`src/rtl/div_pkg.sv`:
```
// rtl/div_pkg.sv - shared constants and state type for the DIVU divider
package div_pkg;

    localparam int DIV_WIDTH = 32;
    localparam int CNT_W     = $clog2(DIV_WIDTH) + 1;

    typedef enum logic {
        DIV_IDLE = 1'b0,
        DIV_RUN  = 1'b1
    } div_state_t;

endpackage

```
`src/rtl/division.sv`:
```
// rtl/division.sv - multi-cycle radix-2 restoring unsigned divider
module division
    import div_pkg::*;
#(
    parameter int WIDTH = DIV_WIDTH
) (
    input  logic             clk,
    input  logic             reset,
    input  logic             start,
    input  logic [WIDTH-1:0] a,
    input  logic [WIDTH-1:0] b,
    output logic [WIDTH-1:0] q,
    output logic [WIDTH-1:0] r,
    output logic             busy,
    output logic             done
);

    localparam int CW = $clog2(WIDTH) + 1;
    localparam logic [CW-1:0] LAST_ITER = CW'(WIDTH - 1);

    div_state_t        r_state;
    div_state_t        w_next_state;
    logic [CW-1:0]     r_count;
    logic [WIDTH-1:0]  r_rem;
    logic [WIDTH-1:0]  r_quo;
    logic [WIDTH-1:0]  r_b;
    logic [WIDTH-1:0]  r_q;
    logic [WIDTH-1:0]  r_r;
    logic              r_done;
    logic [2*WIDTH-1:0] w_step;
    logic              w_last;

    // One restoring step: shift {rem, quo} left, keep the difference when
    // the (WIDTH+1)-bit trial subtraction does not borrow. Returns {rem, quo}.
    // A zero divisor never borrows, which naturally yields q=all ones, r=a.
    function automatic logic [2*WIDTH-1:0] div_step(
        input logic [WIDTH-1:0] rem,
        input logic [WIDTH-1:0] quo,
        input logic [WIDTH-1:0] dvs
    );
        logic [WIDTH:0]   sh;
        logic [WIDTH-1:0] diff;
        sh   = {rem, quo[WIDTH-1]};
        diff = WIDTH'(sh - {1'b0, dvs});
        if (sh >= {1'b0, dvs}) begin
            return {diff, quo[WIDTH-2:0], 1'b1};
        end
        return {sh[WIDTH-1:0], quo[WIDTH-2:0], 1'b0};
    endfunction

    assign w_step = div_step(r_rem, r_quo, r_b);
    assign w_last = (r_count == LAST_ITER);

    // State register.
    always_ff @(posedge clk) begin
        if (reset) begin
            r_state <= DIV_IDLE;
        end else begin
            r_state <= w_next_state;
        end
    end

    // Next-state and status decode; start during RUN is deliberately ignored.
    always_comb begin
        w_next_state = r_state;
        busy         = 1'b0;
        case (r_state)
            DIV_IDLE: begin
                if (start) begin
                    w_next_state = DIV_RUN;
                end
            end
            DIV_RUN: begin
                busy = 1'b1;
                if (w_last) begin
                    w_next_state = DIV_IDLE;
                end
            end
            default: w_next_state = DIV_IDLE;
        endcase
    end

    // Datapath: latch operands on accept, iterate in RUN, publish on the last step.
    always_ff @(posedge clk) begin
        if (reset) begin
            r_count <= '0;
            r_rem   <= '0;
            r_quo   <= '0;
            r_b     <= '0;
            r_q     <= '0;
            r_r     <= '0;
            r_done  <= 1'b0;
        end else begin
            r_done <= 1'b0;
            case (r_state)
                DIV_IDLE: begin
                    if (start) begin
                        r_b     <= b;
                        r_rem   <= '0;
                        r_quo   <= a;
                        r_count <= '0;
                    end
                end
                DIV_RUN: begin
                    r_rem   <= w_step[2*WIDTH-1:WIDTH];
                    r_quo   <= w_step[WIDTH-1:0];
                    r_count <= r_count + 1'b1;
                    if (w_last) begin
                        r_q    <= w_step[WIDTH-1:0];
                        r_r    <= w_step[2*WIDTH-1:WIDTH];
                        r_done <= 1'b1;
                    end
                end
                default: ;
            endcase
        end
    end

    assign q    = r_q;
    assign r    = r_r;
    assign done = r_done;

endmodule

```
`config.mk`:
```
export PLATFORM = ihp-sg13g2
export DESIGN_NAME = division
export DESIGN_NICKNAME = d
export VERILOG_FILES = /design/src/rtl/div_pkg.sv /design/src/rtl/division.sv
export SDC_FILE = /design/constraint.sdc
export NUM_CORES = 1
export LEC_CHECK = 0
export ABC_AREA = 1
export BUFFER_PORTS_ARGS = -buffer_cell sg13g2_buf_4
export CAP_MARGIN = 20
export CELL_PAD_IN_SITES_DETAIL_PLACEMENT = 0
export CELL_PAD_IN_SITES_GLOBAL_PLACEMENT = 1
export CORE_ASPECT_RATIO = 1.25
export CORE_MARGIN = 35
export CORE_UTILIZATION = 49
export DETAILED_ROUTE_END_ITERATION = 6
export PLACE_DENSITY_LB_ADDON = 0.1
export SYNTH_ARGS = -nofsm -noshare
export SYNTH_HDL_FRONTEND = slang
export SYNTH_SLANG_ARGS = --single-unit
```
`constraint.sdc`:
```
create_clock -name clk -period 6.17 [get_ports clk]
set_input_delay 1.234 -clock clk [delete_from_list [all_inputs] [get_ports clk]]
set_output_delay 1.234 -clock clk [all_outputs]
set_load 0.02 [all_outputs]
```
==> results.sh, run 1 <==
export IMPL_status="finished with violations"
export IMPL_violations="max-fanout violations"
export IMPL_tritoncts="done"
export IMPL_syn_to_final_growth_pct=27.2
export IMPL_cts_made_buffers=49
export IMPL_antenna_left=0
export IMPL_period_needed_ns=3.46
export IMPL_postCtsSetupBuffers=0
export IMPL_place_congestion=0.519
export IMPL_synth_cells=1093
export IMPL_metal3_usage_pct=11.5
export IMPL_finalPower_mw=3.51
export IMPL_post_cts_resized=0
export IMPL_rsz0062_at_grt="no"
export IMPL_worstSetupPathType="register to register"
export IMPL_path_max_fanout=8
export IMPL_wl_um=34100
export IMPL_cts_sinks=168
export IMPL_cts_root_buf="buf_8"
export IMPL_dp_hpwl_um=27400
export IMPL_setup_viol=0
export IMPL_powerDensity_nw_per_um2=168
export IMPL_drv_fanout=1
export IMPL_insertion_delay_ns=0.37
export IMPL_final_area_um2=20900
export IMPL_drive_gt1_share_pct=20.6
export IMPL_cts_hold_buf=0
export IMPL_final_core_util_pct=63.8
export IMPL_hold_viol=0
export IMPL_max_slew_margin_rel_pct=86.4
export IMPL_syn_area_um2=16500
export IMPL_crit_family="simple AND/OR/NAND/NOR gates"
export IMPL_tns_ns=0
export IMPL_drv_slew=0
export IMPL_grtUsageTotal_pct=6.95
export IMPL_final_fill_count=1764
export IMPL_cp_common_cell="nand2_2"
export IMPL_power_leakage_nw=862
export IMPL_tightest_slew_ns=0.342
export IMPL_cp_required_ns=6.41
export IMPL_dieArea_um2=64300
export IMPL_die_w_um=234
export IMPL_arrival_ns=3.70
export IMPL_critPathBufInv=3
export IMPL_grt_pass1_vias=7913
export IMPL_synth_seq_cells=168
export IMPL_final_seq_area_um2=8230
export IMPL_grtUsagemetal4_pct=0
export IMPL_gr_total_overflow=0
export IMPL_nets=1524
export IMPL_n_antenna_cell=0
export IMPL_grt_max_degree=17
export IMPL_drt_iter0_drc=267
export IMPL_fp_row_count=53
export IMPL_grt_pass1_wl_um=52200
export IMPL_io_buffer_count=132
export IMPL_ys_flop_type="dfrbpq_1"
export IMPL_clock_skew_ns=0.00629
export IMPL_fin_crit_sh_pct=56.1
export IMPL_vias_per_cell=5.16
export IMPL_vias=7552
export IMPL_timing_fmax_mhz=289
export IMPL_ys_warn_count=1
export IMPL_initial_core_util_pct=50.2
export IMPL_cts_path_max_buffers=3
export IMPL_syn_area_per_cell_um2=15.1
export IMPL_clk_pin_slew_ns=0.03
export IMPL_drv_cap=0
export IMPL_grt_use_metal2_pct=16.8
export IMPL_h_tree_depth=5
export IMPL_startpoint_type="register"
export IMPL_ir_drop_v=0.00266
export IMPL_first_pass_iters=4
export IMPL_io_pins=133
export IMPL_ys_types=27
export IMPL_critPathCaptureType="register"
export IMPL_antenna_found_initial=0
export IMPL_slowest_delay_ns=0.29
export IMPL_core_area_um2=32800
export IMPL_slowest_stage="buf_1"
export IMPL_n_tap_cell=0
export IMPL_busiest_layer="Metal2"
export IMPL_multi_input_area_um2=6650
export IMPL_drc_errors=0
export IMPL_dpl_cell_area_um2=19400
export IMPL_routedWlPerCell_um=23.3
export IMPL_hp_class="register to register"
export IMPL_ys_seq_area_share_pct=50.0
export IMPL_fp_dieH_um=275
## cell type report
cell class                 count  area share [%]
clock buffer                  49            7.18
timing repair buffer         204            11.6
inverter                     150            4.06
clock inverter                 8           0.208
sequential                   168            39.3
multi-input combinational    716            31.8
tie                          168            5.82
## worst register-to-register path: cells and delay by family, from the launching register on
family | cells | stage delay (ns)
xor+xnor | 1 | 0.14
compound gates | 2 | 0.18
simple gates | 30 | 2.06
buf+inv | 3 | 0.78
flops | 1 | 0.21
## kinds of logic (layout without fill, tap and decap cells)
group	Yosys count	after routing	share of synthesized area, %
AND/OR/NAND/NOR	426	426	22.0
AO/OA/AOI/OAI	260	260	15.7
buffers and inverters	208	411	9.58
flip-flops	168	168	50.0
XOR/XNOR	30	30	2.65
other	1	168	0.0441
## flip-flops by register name (all words and copies together), names as in the netlist
signal and flops:
done 1, q 32, r 32, r_b 32, r_count 6, r_quo 32, r_rem 32, r_state 1
## layer usage
| metal | wire (um) | up-vias |
|---|---|---|
| Metal1 | - | 4221 |
| Metal3 | 15200 | 77 |
| Metal2 | 18500 | 3254 |
| Metal5 | 0 | - |
| Metal4 | 370 | 0 |
## Yosys cell counts, types with 20 or more instances
library cell	count	area, um^2
dfrbpq_1	168	8230
nand2b_1	20	181
a21oi_2	30	435
nand2_2	84	914
o21ai_1	99	898
a21oi_1	97	880
nand2_1	160	1160
a22oi_1	34	369
buf_1	44	319
nand3_1	80	726
inv_1	148	806
nor2_1	66	479
## metrics by stage
step                      hold WS [ns]  instances  worst slack, ns
after floorplan                  0.269       1260             3.71
after global placement           0.279       1406             2.80
after detailed placement         0.285       1406             2.69
after CTS                        0.295       1463             2.67
after global routing             0.308       1463             2.37
final                            0.291       1463             2.71
## power by group
group / total, mW / internal (mW) / switching (mW)
combinational: 0.778 / 0.279 / 0.499
clock: 1.14 / 0.772 / 0.363
sequential: 1.60 / 1.57 / 0.0310
## worst paths after layout
path / startpoint / end / slack [ns] / depth (start not counted)
max: r_rem[1] / r_rem[10] / 2.71 / 36
min: q[4] / q[4] / 0.29 / 2
max reg2reg: r_rem[1] / r_rem[10] / 2.71 / 36
min reg2reg: q[4] / q[4] / 0.29 / 2
## layout by cell type (no fill, tap or decap)
cell,n
a22oi_1,34
a21oi_2,30
nor2b_1,9
o21ai_1,99
xor2_1,14
xnor2_1,16
nand2b_2,2
nand3_1,80
buf_1,72
nor3_1,1
buf_4,132
tiehi,168
inv_1,156
inv_16,1
inv_4,1
nand2b_1,20
buf_16,16
nand2_1,160
nor2_1,66
nor4_1,1
buf_8,33
nor2b_2,2
nand4_1,1
dfrbpq_1,168
nand2_2,84
a21oi_1,97
(Power assumes the default switching activity.)
==> inputs of run 2 (changes only) <==
--- a/config.mk
+++ b/config.mk
@@ -12,7 +12,7 @@
 export CELL_PAD_IN_SITES_GLOBAL_PLACEMENT = 1
 export CORE_ASPECT_RATIO = 1.25
 export CORE_MARGIN = 35
-export CORE_UTILIZATION = 49
+export CORE_UTILIZATION = 46
 export DETAILED_ROUTE_END_ITERATION = 6
 export PLACE_DENSITY_LB_ADDON = 0.1
 export SYNTH_ARGS = -nofsm -noshare
==> constraint.sdc (replaced) <==
create_clock -name clk -period 3.2 [get_ports clk]
set_input_delay 0.64 -clock clk [delete_from_list [all_inputs] [get_ports clk]]
set_output_delay 0.64 -clock clk [all_outputs]
set_load 0.02 [all_outputs]
==> run 2 against run 1 <==
The run still ends with max-fanout violations unresolved. Sequential cell count unchanged. Clock-buffer cell count unchanged. Core utilization decreased by 3.9 points. Critical path depth unchanged. Maximum frequency increased by 19%. Critical endpoint is now r_rem[11]. Largest power group unchanged.
==> results.sh, run 2 (synthesized netlist as in run 1, its figures left out) <==
export IMPL_status="finished with violations"
export IMPL_violations="max-fanout violations"
export IMPL_tns_ns=0
export IMPL_syn_to_final_growth_pct=27.8
export IMPL_dp_cells=1411
export IMPL_cts_root_buf="buf_8"
export IMPL_tightest_slew_ns=0.286
export IMPL_hp_class="register to register"
export IMPL_nets=1534
export IMPL_period_needed_ns=2.90
export IMPL_tritoncts="done"
export IMPL_vias_per_cell=5.15
export IMPL_power_leakage_nw=1000
export IMPL_reg2reg_to="r_rem[11]"
export IMPL_startpoint_type="register"
export IMPL_setup_viol=0
export IMPL_drt_iter0_drc=310
export IMPL_first_pass_iters=4
export IMPL_hold_viol=0
export IMPL_cp_required_ns=3.44
export IMPL_fin_crit_sh_pct=90.6
export IMPL_clock_skew_ns=0.00811
export IMPL_r2r_start="r_rem[1]"
export IMPL_final_cell_mix="168 x dfrbpq_1, 168 x tiehi, 160 x nand2_1"
export IMPL_place_congestion=0.522
export IMPL_final_core_util_pct=59.9
export IMPL_timing_fmax_mhz=345
export IMPL_antenna_left=0
export IMPL_vias=7590
export IMPL_cp_common_cell="nand2_2"
export IMPL_final_seq_area_um2=8230
export IMPL_arrival_ns=3.14
export IMPL_io_buffer_count=132
export IMPL_dp_hpwl_um=27500
export IMPL_insertion_delay_ns=0.38
export IMPL_die_w_um=239
export IMPL_grtUsageTotal_pct=6.72
export IMPL_crit_family="simple AND/OR/NAND/NOR gates"
export IMPL_drv_slew=0
export IMPL_worstSetupPathType="register to register"
export IMPL_cts_hold_buf=0
export IMPL_cts_made_buffers=49
export IMPL_antenna_found_initial=0
export IMPL_grt_pass1_vias=7970
export IMPL_multi_input_area_um2=6650
export IMPL_io_pins=133
export IMPL_powerDensity_nw_per_um2=324
export IMPL_critPathBufInv=3
export IMPL_final_area_um2=21000
export IMPL_fin_cells=1473
export IMPL_h_tree_depth=5
export IMPL_wl_um=34100
export IMPL_path_max_fanout=8
export IMPL_cts_sinks=168
export IMPL_worst_path_stages=36
export IMPL_grt_pass1_wl_um=52800
export IMPL_drive_gt1_share_pct=20.8
export IMPL_n_antenna_cell=0
export IMPL_cts_path_max_buffers=3
export IMPL_r2r_cells=36
export IMPL_slowest_delay_ns=0.21
export IMPL_dieArea_um2=67300
export IMPL_drv_fanout=1
export IMPL_ir_drop_v=0.0227
export IMPL_dpl_cell_area_um2=19400
export IMPL_max_slew_margin_rel_pct=88.6
export IMPL_clk_pin_slew_ns=0.03
export IMPL_core_area_um2=35100
export IMPL_r2r_slack_ns=0.30
export IMPL_critPathCaptureType="register"
export IMPL_grt_max_degree=17
export IMPL_initial_core_util_pct=46.9
export IMPL_fp_dieH_um=282
export IMPL_n_tap_cell=0
export IMPL_fp_row_count=55
export IMPL_routedWlPerCell_um=23.2
export IMPL_drc_errors=0
export IMPL_drv_cap=0
export IMPL_startpoint="r_rem[1]"
export IMPL_gr_total_overflow=0
export IMPL_final_fill_count=1957
export IMPL_cp_endpoint="r_rem[11]"
export IMPL_slowest_stage="dfrbpq_1"
==> run 2: cell count changes in the layout (fill, tap and decap cells not counted), sizes merged <==
cell | before | now
buf | 253 | 263
==> run 2: worst min-delay path by stage <==
stage,startpoint,to,slack (ns),cells after the start
6_report,r_count[4],r_count[4],0.29,2
5_1_grt,q[4],q[4],0.31,2
4_1_cts,r_count[4],r_count[4],0.29,2
3_5_place_dp,q[29],q[29],0.28,2
3_3_place_gp,q[9],q[9],0.28,2
2_1_floorplan,r_count[4],r_count[4],0.27,2
==> run 2: repair_timing <==
item	CTS	global route
gates resized for setup	0	5
endpoints found under the setup margin	0	45
setup buffers	0	5
==> run 2: routing by layer <==
layer	wire length [um]	vias to the layer above	track usage [%]	part of all wire [%]
Metal1	-	4233	-	-
Metal2	18600	3247	16.7	55
Metal3	14800	106	10.7	43
Metal4	621	4	0.0189	1.8
Metal5	28	-	0	0.082
==> run 2: metrics by stage <==
step                setup WS, ns  hold WS (ns)  total power [mW]
floorplan                  0.742         0.269              4.51
global placement           0.269         0.283              4.63
detailed placement         0.188         0.285              4.63
CTS                        0.176         0.293              6.82
global route          -0.0000346         0.306              7.15
finish                     0.301         0.289              6.82
==> run 2: report_power, final <==
group | switching, mW | internal, mW
clock | 0.682 | 1.49
combinational | 0.977 | 0.582
sequential | 0.0622 | 3.02
==> run 2: area by class of cell <==
type	count	area share [%]
clock buffer	49	7.15
tie	168	5.80
multi-input combinational	716	31.6
sequential	168	39.1
clock inverter	8	0.207
timing repair buffer	214	12.1
inverter	150	4.04
==> run 2: worst register-to-register path, delay by kind of cell (launching register included) <==
family	cells	stage delay, ns
compound gates	2	0.19
xor+xnor	1	0.12
buf+inv	3	0.30
flops	1	0.21
simple gates	30	2.00
==> inputs of run 3 (changes only) <==
--- a/config.mk
+++ b/config.mk
@@ -7,12 +7,12 @@
 export LEC_CHECK = 0
 export ABC_AREA = 1
 export BUFFER_PORTS_ARGS = -buffer_cell sg13g2_buf_4
-export CAP_MARGIN = 20
+export CAP_MARGIN = 5
 export CELL_PAD_IN_SITES_DETAIL_PLACEMENT = 0
 export CELL_PAD_IN_SITES_GLOBAL_PLACEMENT = 1
 export CORE_ASPECT_RATIO = 1.25
 export CORE_MARGIN = 35
-export CORE_UTILIZATION = 46
+export CORE_UTILIZATION = 41
 export DETAILED_ROUTE_END_ITERATION = 6
 export PLACE_DENSITY_LB_ADDON = 0.1
 export SYNTH_ARGS = -nofsm -noshare
==> constraint.sdc (replaced) <==
create_clock -name clk -period 2.4 [get_ports clk]
set_input_delay 0.48 -clock clk [delete_from_list [all_inputs] [get_ports clk]]
set_output_delay 0.48 -clock clk [all_outputs]
set_load 0.02 [all_outputs]
==> run 3 against run 2 <==
The flow finishes with violations (max-fanout violations, negative setup slack). Die area is 8.8% higher. Combinational power is 110% higher. Clock power is 35% higher. Critical endpoint is now r_rem[1]. Largest power group unchanged. Highest routed layer is now Metal4.
==> results.sh, run 3 (synthesized netlist as in run 1, its figures left out) <==
export IMPL_r2r_start="r_rem[0]"
export IMPL_clk_pin_slew_ns=0.03
export IMPL_cp_common_cell="nand2_2"
export IMPL_powerDensity_nw_per_um2=448
export IMPL_critPathCaptureType="register"
export IMPL_antenna_left=0
export IMPL_n_antenna_cell=0
export IMPL_grtUsageTotal_pct=6.95
export IMPL_reg2reg_to="r_rem[1]"
export IMPL_power_leakage_nw=1160
export IMPL_wl_um=38200
export IMPL_ir_drop_v=0.00817
export IMPL_drc_errors=0
export IMPL_drv_slew=0
export IMPL_cts_hold_buf=0
export IMPL_r2r_slack_ns=-0.51
export IMPL_nets=1733
export IMPL_vias_per_cell=5.04
export IMPL_grt_pass1_wl_um=58900
export IMPL_setup_ws_ns=-0.507
export IMPL_hp_class="input port to register"
export IMPL_cp_endpoint="r_rem[1]"
export IMPL_cts_root_buf="buf_8"
export IMPL_first_pass_iters=4
export IMPL_n_tap_cell=0
export IMPL_max_slew_margin_rel_pct=88.7
export IMPL_insertion_delay_ns=0.37
export IMPL_gr_total_overflow=0
export IMPL_final_cell_mix="256 x buf_1, 168 x tiehi, 165 x dfrbpq_1"
export IMPL_fp_row_count=58
export IMPL_cts_made_buffers=49
export IMPL_hold_viol=0
export IMPL_rsz0062_at_grt="yes"
export IMPL_violations="max-fanout violations, negative setup slack"
export IMPL_initial_core_util_pct=41.9
export IMPL_tightest_slew_ns=0.284
export IMPL_drt_iter0_drc=346
export IMPL_h_tree_depth=5
export IMPL_cp_required_ns=2.64
export IMPL_status="finished with violations"
export IMPL_drv_cap=0
export IMPL_slowest_stage="dfrbpq_2"
export IMPL_period_needed_ns=2.91
export IMPL_dp_hpwl_um=28300
export IMPL_grt_pass1_vias=8905
export IMPL_place_congestion=0.509
export IMPL_tritoncts="done"
export IMPL_cts_sinks=168
export IMPL_drive_gt1_share_pct=20.3
export IMPL_syn_to_final_growth_pct=38.8
export IMPL_die_w_um=249
export IMPL_vias=8420
export IMPL_dieArea_um2=73300
export IMPL_io_pins=133
export IMPL_final_core_util_pct=58.2
export IMPL_final_area_um2=22900
export IMPL_fin_crit_sh_pct=121
export IMPL_setup_viol=66
export IMPL_arrival_ns=3.15
export IMPL_grt_max_degree=17
export IMPL_cts_path_max_buffers=3
export IMPL_dpl_cell_area_um2=20000
export IMPL_routedWlPerCell_um=22.9
export IMPL_slowest_delay_ns=0.20
export IMPL_io_buffer_count=132
export IMPL_final_common_cell="buf_1"
export IMPL_r2r_cells=41
export IMPL_startpoint_type="register"
export IMPL_antenna_found_initial=0
export IMPL_worstSetupPathType="register to register"
export IMPL_drv_fanout=1
export IMPL_clock_skew_ns=0.00649
export IMPL_path_max_fanout=8
export IMPL_fp_dieH_um=294
export IMPL_startpoint="r_rem[0]"
export IMPL_core_area_um2=39300
export IMPL_timing_fmax_mhz=344
[run 3: cell types whose count changed in the layout (fill, tap and decap cells not counted), moves of 4 or more]
cell     before  now
buf_8        33   44
nand2_1     160  152
buf_2         2   10
buf_16       16   20
nand2_2      84   92
buf_1        76  256
buf_4       136  132
[run 3: metal layers]
metal	up-vias	wire (um)	global-route usage, %
Metal1	4635	-	-
Metal2	3638	21200	17.5
Metal5	-	0	0
Metal3	147	15600	10.5
Metal4	0	1480	0.530
[run 3: worst max-delay path, delay by kind of cell (launching register included)]
| kind | cells | cell delay (ns) |
|---|---|---|
| simple gates | 31 | 1.84 |
| buf+inv | 7 | 0.50 |
| compound gates | 3 | 0.27 |
| flops | 1 | 0.20 |
[run 3: worst min path at each step]
stage / from / end / slack, ns / cells past startpoint
after detailed placement: q[12] / q[12] / 0.29 / 2
after global routing: reset / r_quo[18] / 0.24 / 2
after CTS: reset / r_quo[17] / 0.24 / 2
after global placement: q[18] / q[18] / 0.28 / 2
after floorplan: r_count[4] / r_count[4] / 0.27 / 2
final: reset / r_quo[17] / 0.26 / 2
[run 3: final cells by class]
cell class | count | area (um^2)
Clock inverter | 8 | 43.5
Sequential cell | 168 | 8240
Fill cell | 2219 | 16400
Tie cell | 168 | 1220
Inverter | 150 | 851
Clock buffer | 49 | 1500
Multi-Input combinational cell | 716 | 6690
Timing Repair Buffer | 413 | 4310
[run 3: repair_timing]
action	4_1_cts	5_1_grt
pin swaps	20	25
setup buffers	145	11
resized for setup	21	10
cloned	0	0
endpoints found under the setup margin	66	66
[run 3: power breakdown]
group	total (mW)	switching, mW	internal [mW]
combinational	3.21	1.64	1.57
sequential	4.11	0.0761	4.03
clock	2.93	0.940	1.99
[run 3: metrics by stage]
step	std cells	power (mW)	hold slack, ns	TNS [ns]	worst slack, ns
2_1_floorplan	1260	6.01	0.269	-2.05	-0.0552
4_1_cts	1672	10.1	0.240	-11.94	-0.221
3_3_place_gp	1474	6.53	0.281	-16.38	-0.296
3_5_place_dp	1474	6.53	0.285	-19.94	-0.372
6_report	1672	10.2	0.262	-30.08	-0.507
5_1_grt	1672	10.7	0.237	-49.30	-0.798
